## src/rtl/mux_scan_reg_pkg.sv

```systemverilog
// Shared types and helpers for the registered scanning multiplexer.
// Latency: n/a (package). Backpressure: n/a.
// mode_e doubles as the FSM state type in the top level.
package mux_scan_pkg;

    typedef enum logic {
        MODE_MANUAL = 1'b0,
        MODE_SCAN   = 1'b1
    } mode_e;

    // Index width for n items, never narrower than one bit.
    function automatic int sel_width(input int n);
        return (n <= 2) ? 1 : $clog2(n);
    endfunction

endpackage

```

## src/rtl/mux_scan_reg_if.sv

```systemverilog
// Bus between the data sources/controller and the scanning multiplexer.
// Latency: n/a (wiring only). Backpressure: none, the consumer must accept every q_valid.
// master drives control and data; slave returns the registered selection.
interface mux_scan_reg_if
    import mux_scan_pkg::*;
#(
    parameter int N_CH  = 4,
    parameter int WIDTH = 1
) ();

    localparam int SELW = sel_width(N_CH);

    logic                    en;
    logic                    mode;
    logic [SELW-1:0]         sel;
    logic [N_CH*WIDTH-1:0]   d;
    logic [WIDTH-1:0]        q;
    logic [SELW-1:0]         q_ch;
    logic                    q_valid;
    logic                    wrap;
    logic                    sel_err;

    modport master (
        output en, mode, sel, d,
        input  q, q_ch, q_valid, wrap, sel_err
    );

    modport slave (
        input  en, mode, sel, d,
        output q, q_ch, q_valid, wrap, sel_err
    );

endinterface

```

## src/rtl/mux_scan_reg_scan_counter.sv

```systemverilog
// Dwell and channel counters that pace the automatic scan.
// Latency: ch updates on the clock after an advance. Backpressure: holds while adv_en=0.
// clr together with adv_en steps from a zeroed counter, so the entry cycle counts as dwell cycle 0.
module scan_counter
    import mux_scan_pkg::*;
#(
    parameter int N_CH  = 4,
    parameter int DWELL = 4
) (
    input  logic                          clk,
    input  logic                          rst,
    input  logic                          clr,
    input  logic                          adv_en,
    output logic [sel_width(N_CH)-1:0]    ch,
    output logic                          wrap_pulse
);

    localparam int SELW = sel_width(N_CH);
    localparam int CW   = sel_width(DWELL);

    localparam logic [SELW-1:0] CH_LAST  = SELW'(N_CH - 1);
    localparam logic [CW-1:0]   CNT_LAST = CW'(DWELL - 1);

    logic [SELW-1:0] ch_q;
    logic [SELW-1:0] base_ch;
    logic [CW-1:0]   cnt_q;
    logic [CW-1:0]   base_cnt;
    logic            wrapped_q;

    assign base_ch  = clr ? '0 : ch_q;
    assign base_cnt = clr ? '0 : cnt_q;

    // wrapped_q marks that ch has just rolled to 0 but has not been shown yet.
    always_ff @(posedge clk or posedge rst) begin
        if (rst) begin
            ch_q      <= '0;
            cnt_q     <= '0;
            wrapped_q <= 1'b0;
        end else if (adv_en) begin
            if (base_cnt == CNT_LAST) begin
                cnt_q     <= '0;
                ch_q      <= (base_ch == CH_LAST) ? '0 : base_ch + SELW'(1);
                wrapped_q <= (base_ch == CH_LAST);
            end else begin
                cnt_q     <= base_cnt + CW'(1);
                ch_q      <= base_ch;
                wrapped_q <= 1'b0;
            end
        end else if (clr) begin
            ch_q      <= '0;
            cnt_q     <= '0;
            wrapped_q <= 1'b0;
        end
    end

    assign ch         = ch_q;
    assign wrap_pulse = wrapped_q;

endmodule

```

## src/rtl/mux_scan_reg.sv

```systemverilog
// Registered N-channel multiplexer with manual select and timed automatic scan.
// Latency: 1 cycle from d/sel to q, all outputs registered. Backpressure: none; en=0 freezes state.
// Every word is tagged with its channel; out-of-range manual selects raise sel_err.
module mux_scan_reg
    import mux_scan_pkg::*;
#(
    parameter int N_CH  = 4,
    parameter int WIDTH = 1,
    parameter int DWELL = 4
) (
    input  logic           clk,
    input  logic           rst,
    mux_scan_reg_if.slave  bus
);

    localparam int              SELW   = sel_width(N_CH);
    localparam logic [SELW:0]   N_CH_W = (SELW + 1)'(N_CH);

    mode_e           state_q;
    mode_e           state_d;

    logic            entry;
    logic            scan_step;
    logic            in_range;
    logic [SELW-1:0] mux_sel;
    logic [WIDTH-1:0] data;
    logic [SELW-1:0] ch;
    logic            wrap_pulse;

    logic [WIDTH-1:0] q_q,       q_d;
    logic [SELW-1:0]  q_ch_q,    q_ch_d;
    logic             q_valid_q, q_valid_d;
    logic             wrap_q,    wrap_d;
    logic             sel_err_q, sel_err_d;

    scan_counter #(
        .N_CH  (N_CH),
        .DWELL (DWELL)
    ) u_scan_counter (
        .clk        (clk),
        .rst        (rst),
        .clr        (entry),
        .adv_en     (scan_step),
        .ch         (ch),
        .wrap_pulse (wrap_pulse)
    );

    always_ff @(posedge clk or posedge rst) begin
        if (rst) begin
            state_q <= MODE_MANUAL;
        end else begin
            state_q <= state_d;
        end
    end

    // The mode input decides this cycle's behaviour; state only tells us whether scan is being entered.
    always_comb begin
        state_d   = state_q;
        entry     = 1'b0;
        scan_step = 1'b0;
        mux_sel   = bus.sel;
        in_range  = 1'b0;
        data      = '0;
        q_d       = q_q;
        q_ch_d    = q_ch_q;
        q_valid_d = 1'b0;
        wrap_d    = 1'b0;
        sel_err_d = sel_err_q;

        if (bus.en) begin
            if (mode_e'(bus.mode) == MODE_SCAN) begin
                state_d   = MODE_SCAN;
                scan_step = 1'b1;
                entry     = (state_q == MODE_MANUAL);
                mux_sel   = entry ? '0 : ch;
            end else begin
                state_d   = MODE_MANUAL;
            end
        end

        in_range = ({1'b0, mux_sel} < N_CH_W);
        if (in_range) begin
            data = bus.d[int'(mux_sel) * WIDTH +: WIDTH];
        end

        if (bus.en) begin
            q_ch_d = mux_sel;
            q_d    = data;
            if (scan_step) begin
                q_valid_d = 1'b1;
                wrap_d    = wrap_pulse && !entry;
            end else begin
                q_valid_d = in_range;
                sel_err_d = !in_range;
            end
        end
    end

    always_ff @(posedge clk or posedge rst) begin
        if (rst) begin
            q_q       <= '0;
            q_ch_q    <= '0;
            q_valid_q <= 1'b0;
            wrap_q    <= 1'b0;
            sel_err_q <= 1'b0;
        end else begin
            q_q       <= q_d;
            q_ch_q    <= q_ch_d;
            q_valid_q <= q_valid_d;
            wrap_q    <= wrap_d;
            sel_err_q <= sel_err_d;
        end
    end

    assign bus.q       = q_q;
    assign bus.q_ch    = q_ch_q;
    assign bus.q_valid = q_valid_q;
    assign bus.wrap    = wrap_q;
    assign bus.sel_err = sel_err_q;

endmodule

```

## src/flat_wrapper.sv

```systemverilog
// flat-port wrapper written by rule: the top's interface ports become plain ports
module mux_scan_reg_flat import mux_scan_pkg::*;
#(
    parameter int N_CH  = 4,
    parameter int WIDTH = 1,
    parameter int DWELL = 4
)
  (clk, rst, bus_en, bus_mode, bus_sel, bus_d, bus_q, bus_q_ch, bus_q_valid, bus_wrap, bus_sel_err);
  mux_scan_reg_if #(.N_CH(N_CH), .WIDTH(WIDTH)) bus_i ();
  input  logic clk;
  input  logic rst;
  input wire logic [$bits(bus_i.en)-1:0] bus_en;
  input wire logic [$bits(bus_i.mode)-1:0] bus_mode;
  input wire logic [$bits(bus_i.sel)-1:0] bus_sel;
  input wire logic [$bits(bus_i.d)-1:0] bus_d;
  output wire logic [$bits(bus_i.q)-1:0] bus_q;
  output wire logic [$bits(bus_i.q_ch)-1:0] bus_q_ch;
  output wire logic [$bits(bus_i.q_valid)-1:0] bus_q_valid;
  output wire logic [$bits(bus_i.wrap)-1:0] bus_wrap;
  output wire logic [$bits(bus_i.sel_err)-1:0] bus_sel_err;
  assign bus_i.en = bus_en;
  assign bus_i.mode = bus_mode;
  assign bus_i.sel = bus_sel;
  assign bus_i.d = bus_d;
  assign bus_q = bus_i.q;
  assign bus_q_ch = bus_i.q_ch;
  assign bus_q_valid = bus_i.q_valid;
  assign bus_wrap = bus_i.wrap;
  assign bus_sel_err = bus_i.sel_err;
  mux_scan_reg #(.N_CH(N_CH), .WIDTH(WIDTH), .DWELL(DWELL)) u_core (.clk(clk), .rst(rst), .bus(bus_i));
endmodule
```

## config.mk

```make
export PLATFORM = asap7
export DESIGN_NAME = mux_scan_reg_flat
export DESIGN_NICKNAME = d
export VERILOG_FILES = /design/src/rtl/mux_scan_reg_pkg.sv /design/src/rtl/mux_scan_reg_if.sv /design/src/rtl/mux_scan_reg_scan_counter.sv /design/src/rtl/mux_scan_reg.sv /design/src/flat_wrapper.sv
export SDC_FILE = /design/constraint.sdc
export NUM_CORES = 1
export LEC_CHECK = 0
export BUFFER_PORTS_ARGS = -buffer_cell BUFx2_ASAP7_75t_R
export CAP_MARGIN = 20
export CORE_MARGIN = 1
export CORE_UTILIZATION = 46
export CORNER = WC
export CTS_CLUSTER_SIZE = 24
export DETAILED_ROUTE_END_ITERATION = 8
export MAX_ROUTING_LAYER = M5
export PLACE_DENSITY = 0.74
export SLEW_MARGIN = 20
export SYNTH_ARGS = -nofsm -noshare
export SYNTH_HDL_FRONTEND = slang
export SYNTH_SLANG_ARGS = --single-unit
```

## constraint.sdc

```tcl
# times in ps, capacitances in fF
create_clock -name clk -period 325 [get_ports clk]
set_input_delay 16.25 -clock clk [delete_from_list [all_inputs] [get_ports clk]]
set_output_delay 16.25 -clock clk [all_outputs]
set_load 0.5 [all_outputs]
```

==> results_tabular.tex, run 1 <==
\begin{tabular}{lr}
\hline
Metric & Value \\
\hline
\multicolumn{2}{l}{\textbf{Route}} \\
Number of remaining DRC errors & 0 \\
Total via count in the routed design & 652 \\
Routed Wire Length & 141 microns \\
Vias per std cell & 5.13 \\
M4 wire length & 9 microns \\
Number of DRC markers after the initial detailed-route iteration & 4 \\
Routed length on M2 & 53 microns \\
Initial DRT Pass Iterations & 2 \\
Number of antenna-violating nets in the routed design & 0 \\
M3 layer wire length in the routed design & 69 microns \\
Avg WL per Cell & 1.11 microns \\
\multicolumn{2}{l}{\textbf{STA}} \\
Peak Freq & 3210 MHz \\
Final setup violation count & 0 \\
Final Max Tran Viols & 0 \\
Final Critical Period & 312 ps \\
Unrepaired setup endpoints after global routing & no \\
Normalized max-slew margin & 57.0\% \\
Count of endpoints failing hold in the final timing report & 0 \\
Final cycle utilization of the critical path & 96.0\% \\
Least-Margin Pin Slew & 137 ps \\
Setup TNS after final layout & 0 ps \\
Post-route clock skew & 5.35 ps \\
\multicolumn{2}{l}{\textbf{Place}} \\
Post-DP HPWL & 109 microns \\
Last weighted congestion value of the routability-driven placer & 0.486 \\
Input/output buffers & 14 \\
\multicolumn{2}{l}{\textbf{GRT}} \\
M2 Use GR & 9.79\% \\
First-pass GRT wire length & 245 microns \\
Total routing resource utilization after global routing & 6.30\% \\
M3 Resource Use GR & 9.30\% \\
GRT overflow & 0 \\
Maximum number of pins on one net before global-route repair & 12 \\
Vias in the first global route & 627 \\
M4 Usage GRT & 1.65\% \\
Busiest metal layer after global routing & M2 \\
\multicolumn{2}{l}{\textbf{Synthesis}} \\
Leading post-synthesis cells by instance count & 12 x INVx1, 11 x DFFASRHQNx1, 6 x NAND2x1, 6 x OA21x2, 5 x AO21x1 \\
Avg Synthesized Cell Area & 0.136 sq um \\
Synth Cell Area & 8.41 sq um \\
Post-synthesis simple-gate area fraction & 20.6\% \\
Yosys top cell area share & 49.6\% \\
Adder-cell share of the synthesized area & 0\% \\
Number of synthesized register bits & 11 \\
Library cells used by synthesis & 18 \\
Post-synthesis compound-gate area fraction & 21.7\% \\
Number of warnings issued by yosys & 1 \\
Cells taking the most area after synthesis & DFFASRHQNx1 50\%, OA21x2 7.3\%, INVx1 6.2\% \\
Proportion of synthesized flip-flops having asynchronous set or reset & 100\% \\
Sequential-to-total area share from yosys stat & 49.6\% \\
Largest family of logic cells by synthesized area & compound AO/OA/AOI/OAI gates \\
Most frequently used cell type in the post-synthesis netlist & INVx1 \\
Yosys top cell by area & DFFASRHQNx1 \\
Number of standard cells after synthesis & 62 \\
Fraction of synthesized cell area in xor and xnor cells & 0\% \\
Synth Flop Type & DFFASRHQNx1 \\
\multicolumn{2}{l}{\textbf{Worst setup path}} \\
Worst Path Max Fanout & 4 \\
Levels on crit path & 4 \\
Crit. End Element & flip-flop \\
Critical Path Source Type & flip-flop \\
Cell family with the largest share of critical-path delay & flip-flops \\
Worst Reg2Reg Path Length in Cells & 4 \\
Worst path slowest cell & DFFASRHQNx1 \\
Buf+Inv Stages, Crit Path & 0 \\
Start-to-end type of the worst setup path & flip-flop to flip-flop \\
Required time reported for the critical path endpoint & 362 ps \\
Largest stage delay on the critical path & 103 ps \\
List of cells traversed by the critical path & OR3x1 -> NAND2x1 -> AO21x1 -> OA222x2 \\
WP data arrival & 349 ps \\
\multicolumn{2}{l}{\textbf{Flow run}} \\
Maxcap violations & 0 \\
\multicolumn{2}{l}{\textbf{Worst hold path}} \\
Hold/Removal Path Class & primary input to async pin \\
\multicolumn{2}{l}{\textbf{Floorplan}} \\
Area of the core & 17.1 sq um \\
Die outline width & 6.28 microns \\
Die extent in y & 6.28 microns \\
Die area & 39.4 sq um \\
Boundary Pins & 16 \\
Rows & 15 \\
Initial core utilization & 49.3\% \\
\multicolumn{2}{l}{\textbf{Power}} \\
Highest ir drop seen on vdd & 0.00230 V \\
PD cells & 8260 nW/um\^{}2 \\
Total power & 0.0953 mW \\
Leakage & 95.9 nW \\
\multicolumn{2}{l}{\textbf{Cells and area}} \\
Number of nets in the layout & 108 \\
Filler Cells Inserted & 94 \\
Antenna cells & 0 \\
Share of post-route cells with drive strength above 1 & 38.1\% \\
Synthesis-to-finish area growth & 37.3\% \\
\multicolumn{2}{l}{\textbf{Clocking}} \\
\# clock sinks & 11 \\
Number of buffers created by CTS & 3 \\
Worst-skew pair later-pin latency & 60 ps \\
Root Buffer Master & BUFx2 \\
Clock tree from TritonCTS & built \\
Max H-tree Level & 1 \\
Clock edge transition at the registers on the reported setup and hold paths & 34 ps \\
Maximum buffer depth of the clock tree & 2 \\
\multicolumn{2}{l}{\textbf{Outcome}} \\
Status & completed \\
\hline
\end{tabular}
==> layout make-up <==
| class | count | area, sq um | area share (%) |
|---|---|---|---|
| sequential | 11 | 4.17 | 36.1 |
| multi-input combinational | 36 | 3.56 | 30.8 |
| timing repair buffer | 22 | 1.60 | 13.9 |
| tap | 30 | 0.875 | 7.58 |
| inverter | 12 | 0.525 | 4.55 |
| tie | 12 | 0.525 | 4.55 |
| clock buffer | 4 | 0.292 | 2.53 |
==> flip-flops by register name (all words and copies together), names as in the netlist <==
signal	count
u_core.state_q	1
u_core.u_scan_counter.wrap_pulse	1
u_core.bus.q_valid	1
u_core.bus.wrap	1
u_core.u_scan_counter.cnt_q	2
u_core.bus.q_ch	2
u_core.bus.q	1
u_core.u_scan_counter.ch	2
==> where the power goes <==
group / total [mW] / internal, mW / switching [mW]
Combinational: 0.0345 / 0.0177 / 0.0167
Clock: 0.0202 / 0.00968 / 0.0105
Sequential: 0.0407 / 0.0360 / 0.00464
Total: 0.0953 / 0.0634 / 0.0319
==> per-stage QoR <==
step                cell area, sq um  hold slack (ps)  setup WS [ps]  std cells  utilization [%]
floorplan                       8.85            -2.61           1.36         72                -
global placement                11.0             38.8           22.5        119             64.3
detailed placement              11.0             39.3           16.3        119             64.3
CTS                             11.5             11.1           14.6        127             67.7
global route                    11.5             12.7           7.31        127             67.7
finish                          11.5             8.67           13.1        127             67.7
==> kinds of logic (layout without fill, tap and decap cells) <==
family / after synthesis / count (layout)
other: 2 / 12
buffers and inverters: 13 / 38
DFF: 11 / 11
AOI/OAI and AO/OA: 17 / 17
and+or+nand+nor: 19 / 19
==> path summary, 6_finish.rpt <==
kind	start	end	slack [ps]
max in group asynchronous	rst	u_core.u_scan_counter.ch[0]	279
worst max-delay path	u_core.state_q	u_core.bus.q	13
worst min-delay path	rst	u_core.bus.q_valid	9
worst max register to register	u_core.state_q	u_core.bus.q	13
worst min register to register	u_core.u_scan_counter.wrap_pulse	u_core.u_scan_counter.wrap_pulse	85
min in group clk	bus_mode	u_core.state_q	19
==> per-layer routing <==
layer	vias to the layer above	share of wire [%]
M1	258	-
M2	338	38
M3	40	49
M4	16	6.4
M5	0	5.7
M6	0	0
M7	-	0
==> worst min-delay path: stages <==
cell	delay [ps]
BUFx2	23
BUFx2	26
INVx1	56
==> cell usage in the layout (no fill, tap or decap), drive strengths merged <==
| master | count |
|---|---|
| BUF | 26 |
| INV | 12 |
| DFFASRHQN | 11 |
| TIEHI | 11 |
| NAND2 | 7 |
| OA21 | 6 |
| AO21 | 5 |
| OR3 | 4 |
| OAI21 | 4 |
| AND3 | 3 |
| OR2 | 2 |
| AND2 | 1 |
| OA222 | 1 |
| NOR2 | 1 |
| AO22 | 1 |
| OR4 | 1 |
| TIELO | 1 |
==> timing repair <==
item	in CTS	in global routing
gates resized for setup	0	0
setup buffers	0	0
hold buffers	4	0
endpoints found under the hold margin	13	0
setup endpoints to repair	0	0
(Power assumes the default switching activity.)
==> run 2: changes to the inputs <==
--- a/config.mk
+++ b/config.mk
@@ -7,13 +7,12 @@
 export LEC_CHECK = 0
 export BUFFER_PORTS_ARGS = -buffer_cell BUFx2_ASAP7_75t_R
 export CAP_MARGIN = 20
-export CORE_MARGIN = 1
 export CORE_UTILIZATION = 46
 export CORNER = WC
 export CTS_CLUSTER_SIZE = 24
 export DETAILED_ROUTE_END_ITERATION = 8
 export MAX_ROUTING_LAYER = M5
-export PLACE_DENSITY = 0.74
+export PLACE_DENSITY_LB_ADDON = 0.25
 export SLEW_MARGIN = 20
 export SYNTH_ARGS = -nofsm -noshare
 export SYNTH_HDL_FRONTEND = slang
==> results_tabular.tex, run 2 (same netlist as run 1, synthesis figures left out) <==
\begin{tabular}{lr}
\hline
Metric & Value \\
\hline
\multicolumn{2}{l}{\textbf{Outcome}} \\
Status & completed \\
\multicolumn{2}{l}{\textbf{STA}} \\
Unrepaired setup endpoints after global routing & no \\
Worst-case setup margin in the final layout & 15.4 ps \\
Peak Freq & 3230 MHz \\
Setup TNS after final layout & 0 ps \\
Least-Margin Pin Slew & 139 ps \\
Normalized max-slew margin & 56.6\% \\
Final Critical Period & 310 ps \\
Final cycle utilization of the critical path & 95.3\% \\
Final Max Tran Viols & 0 \\
Post-route clock skew & 3.97 ps \\
Final setup violation count & 0 \\
Count of endpoints failing hold in the final timing report & 0 \\
\multicolumn{2}{l}{\textbf{Route}} \\
Initial DRT Pass Iterations & 2 \\
Number of DRC markers after the initial detailed-route iteration & 4 \\
Total via count in the routed design & 671 \\
Vias per std cell & 5.20 \\
Avg WL per Cell & 1.12 microns \\
Number of remaining DRC errors & 0 \\
Number of antenna-violating nets in the routed design & 0 \\
Routed Wire Length & 145 microns \\
\multicolumn{2}{l}{\textbf{Cells and area}} \\
Synthesis-to-finish area growth & 39.2\% \\
Leading cell types in the layout, fill and taps excluded & 27 x BUFx2, 12 x INVx1, 11 x DFFASRHQNx1, 11 x TIEHIx1 \\
Number of nets in the layout & 110 \\
Final standard cell area without fillers & 11.7 sq um \\
Most common library cell in the layout ignoring fill and taps & BUFx2 \\
Filler Cells Inserted & 90 \\
Final standard cell utilization of the core & 68.6\% \\
Share of post-route cells with drive strength above 1 & 39.4\% \\
Antenna cells & 0 \\
\multicolumn{2}{l}{\textbf{Place}} \\
Input/output buffers & 14 \\
Post-DP HPWL & 112 microns \\
Place WS & 6.65 ps \\
Placed instance area & 11.0 sq um \\
Last weighted congestion value of the routability-driven placer & 0.489 \\
\multicolumn{2}{l}{\textbf{Worst setup path}} \\
Internal reg-to-reg setup slack & 15 ps \\
Required time reported for the critical path endpoint & 359 ps \\
Worst Path Max Fanout & 3 \\
WP data arrival & 344 ps \\
Crit. End Element & flip-flop \\
Start-to-end type of the worst setup path & flip-flop to flip-flop \\
Critical Path Source Type & flip-flop \\
\multicolumn{2}{l}{\textbf{Power}} \\
Internal power & 0.0639 mW \\
Switching part of the total power & 33.0\% \\
Highest ir drop seen on vdd & 0.00276 V \\
Share of total power in combinational logic & 36.9\% \\
PD cells & 8160 nW/um\^{}2 \\
Leakage & 98.6 nW \\
Total net switching power & 0.0315 mW \\
Share of total power in sequential cells & 42.5\% \\
Clock share of power & 20.6\% \\
\multicolumn{2}{l}{\textbf{GRT}} \\
GRT overflow & 0 \\
Vias in the first global route & 631 \\
First-pass GRT wire length & 260 microns \\
Total routing resource utilization after global routing & 6.56\% \\
Maximum number of pins on one net before global-route repair & 12 \\
\multicolumn{2}{l}{\textbf{Worst hold path}} \\
Hold/Removal Path Class & primary input to async pin \\
\multicolumn{2}{l}{\textbf{Clocking}} \\
Clock edge transition at the registers on the reported setup and hold paths & 31 ps \\
Clock tree from TritonCTS & built \\
Root Buffer Master & BUFx2 \\
Worst-skew pair later-pin latency & 58 ps \\
Max H-tree Level & 1 \\
Resized Gates After CTS & 0 \\
\# clock sinks & 11 \\
Number of buffers created by CTS & 3 \\
Maximum buffer depth of the clock tree & 2 \\
\multicolumn{2}{l}{\textbf{Flow run}} \\
Maxcap violations & 0 \\
\multicolumn{2}{l}{\textbf{Floorplan}} \\
Boundary Pins & 16 \\
Die area & 39.4 sq um \\
Die outline width & 6.28 microns \\
Area of the core & 17.1 sq um \\
Die extent in y & 6.28 microns \\
Rows & 15 \\
Initial core utilization & 49.3\% \\
\hline
\end{tabular}
[run 2: cell count changes in the layout (fill, tap and decap cells not counted), sizes merged]
cell,delta
BUF,+2
[run 2: worst paths after layout]
path                                                  start                          endpoint  cells past startpoint
max                                          u_core.state_q                      u_core.bus.q                      5
min                                                     rst                u_core.bus.q_ch[1]                      3
max reg2reg                                  u_core.state_q                      u_core.bus.q                      5
min reg2reg                u_core.u_scan_counter.wrap_pulse  u_core.u_scan_counter.wrap_pulse                      1
max in group asynchronous                               rst       u_core.u_scan_counter.ch[1]                      3
min in group clk                                   bus_mode                    u_core.state_q                      3
[run 2: power groups by stage]
| stage | Combinational, mW | Sequential, mW | Clock (mW) |
|---|---|---|---|
| 6_report | 0.0353 | 0.0406 | 0.0197 |
| 5_1_grt | 0.0372 | 0.0410 | 0.0209 |
| 2_1_floorplan | 0.0227 | 0.0427 | 0 |
| 3_3_place_gp | 0.0334 | 0.0412 | 0 |
| 3_5_place_dp | 0.0338 | 0.0413 | 0 |
| 4_1_cts | 0.0346 | 0.0407 | 0.0200 |
[run 2: what timing repair did]
action / CTS / global route
setup endpoints to repair: 0 / 1
endpoints found under the hold margin: 13 / 0
hold buffers: 4 / 0
setup buffers: 0 / 1
[run 2: critical path, cell delays in order (launching register included)]
cell         delay (ps)
DFFASRHQNx1          98
BUFx3                40
OR3x1                44
OA21x2               32
NAND2x1              21
OA222x2              51
[run 2: cell type report]
| class | count | area, sq um | area share (%) |
|---|---|---|---|
| clock buffers | 4 | 0.292 | 2.49 |
| inverters | 12 | 0.525 | 4.48 |
| multi-input cells | 36 | 3.56 | 30.4 |
| flip-flops and latches | 11 | 4.17 | 35.6 |
| well taps | 30 | 0.875 | 7.47 |
| tie cells | 12 | 0.525 | 4.48 |
| repair buffers | 24 | 1.76 | 15.1 |
[run 2: metrics by stage]
step	instances	hold slack, ps	power, mW
floorplan	72	-2.61	0.0654
global placement	120	38.8	0.0747
global route	129	14.1	0.0991
detailed placement	120	38.9	0.0752
CTS	128	12.0	0.0952
finish	129	11.9	0.0955
[run 2: metal layers]
metal | global-route usage [%] | wire, microns | vias to the layer above
M3 | 9.61 | 71 | 47
M2 | 10.2 | 51 | 348
M7 | - | 0 | -
M4 | 1.75 | 12 | 14
M1 | - | - | 262
M5 | 3.37 | 9 | 0
M6 | - | 0 | 0
==> run 3: changes to the inputs <==
--- a/config.mk
+++ b/config.mk
@@ -13,6 +13,7 @@
 export DETAILED_ROUTE_END_ITERATION = 8
 export MAX_ROUTING_LAYER = M5
 export PLACE_DENSITY_LB_ADDON = 0.25
+export SETUP_SLACK_MARGIN = 40.0
 export SLEW_MARGIN = 20
 export SYNTH_ARGS = -nofsm -noshare
 export SYNTH_HDL_FRONTEND = slang
==> results_tabular.tex, run 3 (same netlist as run 1, synthesis figures left out) <==
\begin{tabular}{lr}
\hline
Metric & Value \\
\hline
\multicolumn{2}{l}{\textbf{Clocking}} \\
\# clock sinks & 11 \\
Maximum buffer depth of the clock tree & 2 \\
Clock tree from TritonCTS & built \\
Root Buffer Master & BUFx2 \\
Number of buffers created by CTS & 3 \\
Worst-skew pair later-pin latency & 58 ps \\
Resized Gates After CTS & 0 \\
Max H-tree Level & 1 \\
Clock edge transition at the registers on the reported setup and hold paths & 32 ps \\
\multicolumn{2}{l}{\textbf{Floorplan}} \\
Rows & 15 \\
Initial core utilization & 49.3\% \\
Die outline width & 6.28 microns \\
Die extent in y & 6.28 microns \\
Area of the core & 17.1 sq um \\
Die area & 39.4 sq um \\
Boundary Pins & 16 \\
\multicolumn{2}{l}{\textbf{Power}} \\
Clock share of power & 20.3\% \\
Share of total power in combinational logic & 39.1\% \\
Highest ir drop seen on vdd & 0.00213 V \\
Total net switching power & 0.0328 mW \\
Total power & 0.0987 mW \\
Share of total power in sequential cells & 40.6\% \\
Leakage & 99.0 nW \\
Switching part of the total power & 33.2\% \\
Internal power & 0.0658 mW \\
PD cells & 8430 nW/um\^{}2 \\
\multicolumn{2}{l}{\textbf{Place}} \\
Placed instance area & 10.9 sq um \\
Input/output buffers & 14 \\
Place WS & 20.6 ps \\
Number of cells after detailed placement & 118 \\
Post-DP HPWL & 115 microns \\
Last weighted congestion value of the routability-driven placer & 0.490 \\
\multicolumn{2}{l}{\textbf{Outcome}} \\
Status & completed \\
\multicolumn{2}{l}{\textbf{Worst setup path}} \\
WP data arrival & 340 ps \\
Critical Path Source Type & flip-flop \\
Required time reported for the critical path endpoint & 360 ps \\
Start-to-end type of the worst setup path & flip-flop to flip-flop \\
Crit. End Element & flip-flop \\
Largest stage delay on the critical path & 103 ps \\
List of cells traversed by the critical path & OR3x1 -> NAND2x1 -> AO21x1 -> OA222x2 \\
Worst path slowest cell & DFFASRHQNx1 \\
Worst Reg2Reg Path Length in Cells & 4 \\
Worst Path Max Fanout & 4 \\
\multicolumn{2}{l}{\textbf{Route}} \\
Number of remaining DRC errors & 0 \\
Total via count in the routed design & 697 \\
Routed length on M2 & 57 microns \\
Vias per std cell & 5.40 \\
Initial DRT Pass Iterations & 1 \\
M4 wire length & 11 microns \\
M3 layer wire length in the routed design & 78 microns \\
Highest metal used & M5 \\
Routed Wire Length & 155 microns \\
Avg WL per Cell & 1.20 microns \\
Number of DRC markers after the initial detailed-route iteration & 0 \\
Number of antenna-violating nets in the routed design & 0 \\
\multicolumn{2}{l}{\textbf{Worst hold path}} \\
Hold/Removal Path Class & primary input to flip-flop \\
Cell depth of the worst hold path & 2 \\
\multicolumn{2}{l}{\textbf{Cells and area}} \\
Most common library cell in the layout ignoring fill and taps & BUFx2 \\
Filler Cells Inserted & 100 \\
Final standard cell area without fillers & 11.7 sq um \\
Synthesis-to-finish area growth & 39.2\% \\
Number of nets in the layout & 110 \\
Sequential cell area & 4.17 sq um \\
Leading cell types in the layout, fill and taps excluded & 27 x BUFx2, 12 x INVx1, 11 x DFFASRHQNx1, 11 x TIEHIx1 \\
Number of standard cells in the final layout excluding fillers & 129 \\
Area taken by multi-input logic gates & 3.56 sq um \\
Final standard cell utilization of the core & 68.6\% \\
Share of post-route cells with drive strength above 1 & 39.4\% \\
Antenna cells & 0 \\
\multicolumn{2}{l}{\textbf{STA}} \\
Final Critical Period & 306 ps \\
Final cycle utilization of the critical path & 94.0\% \\
Worst hold slack after final layout & 1.55 ps \\
Final Max Tran Viols & 0 \\
Least-Margin Pin Slew & 143 ps \\
Normalized max-slew margin & 55.2\% \\
Unrepaired setup endpoints after global routing & yes \\
Setup TNS after final layout & 0 ps \\
Worst-case setup margin in the final layout & 19.5 ps \\
Post-route clock skew & 3.65 ps \\
Count of endpoints failing hold in the final timing report & 0 \\
Final setup violation count & 0 \\
Peak Freq & 3270 MHz \\
\multicolumn{2}{l}{\textbf{Flow run}} \\
Maxcap violations & 0 \\
\multicolumn{2}{l}{\textbf{GRT}} \\
Total routing resource utilization after global routing & 6.77\% \\
GRT overflow & 0 \\
Maximum number of pins on one net before global-route repair & 12 \\
First-pass GRT wire length & 270 microns \\
Vias in the first global route & 647 \\
\hline
\end{tabular}
-- run 3: cell counts in the layout (fill, tap and decap cells not counted) --
No cell type changed its count.
-- run 3: metal layers --
layer / GRT usage [%] / vias up
M2: 10.9 / 386
M7: - / -
M6: - / 0
M5: 2.85 / 0
M1: - / 262
M3: 10.1 / 38
M4: 1.75 / 11
-- run 3: power by group through the flow --
stage	clock [mW]	sequential, mW	combinational [mW]
detailed placement	0	0.0413	0.0326
finish	0.0201	0.0401	0.0386
global route	0.0209	0.0404	0.0406
floorplan	0	0.0427	0.0228
CTS	0.0203	0.0403	0.0369
global placement	0	0.0410	0.0323
-- run 3: repair_timing --
item                                    CTS  global route
setup buffers                             3             1
hold endpoints to repair                 13             0
endpoints found under the setup margin    2             5
hold buffers                              3             0
pin swaps                                 2             1
-- run 3: layout make-up --
type | count | area share [%]
Multi-Input combinational cell | 36 | 30.4
Tie cell | 12 | 4.48
Sequential cell | 11 | 35.6
Tap cell | 30 | 7.47
Inverter | 12 | 4.48
Timing Repair Buffer | 24 | 15.1
Clock buffer | 4 | 2.49
-- run 3: path summary, 6_finish.rpt --
path,slack [ps],from,endpoint
hold / removal,2,bus_en,u_core.bus.q_valid
setup reg to reg,19,u_core.state_q,u_core.bus.q
min in group asynchronous,12,rst,u_core.bus.wrap
max in group asynchronous,277,rst,u_core.bus.q_ch[0]
hold reg to reg,85,u_core.u_scan_counter.wrap_pulse,u_core.u_scan_counter.wrap_pulse
setup / recovery,19,u_core.state_q,u_core.bus.q
-- run 3: worst max-delay path, delay by kind of cell, from the launching register on --
kind               cells  cell delay, ps
DFF                    1             103
AOI/OAI and AO/OA      2              80
and+or+nand+nor        2              99
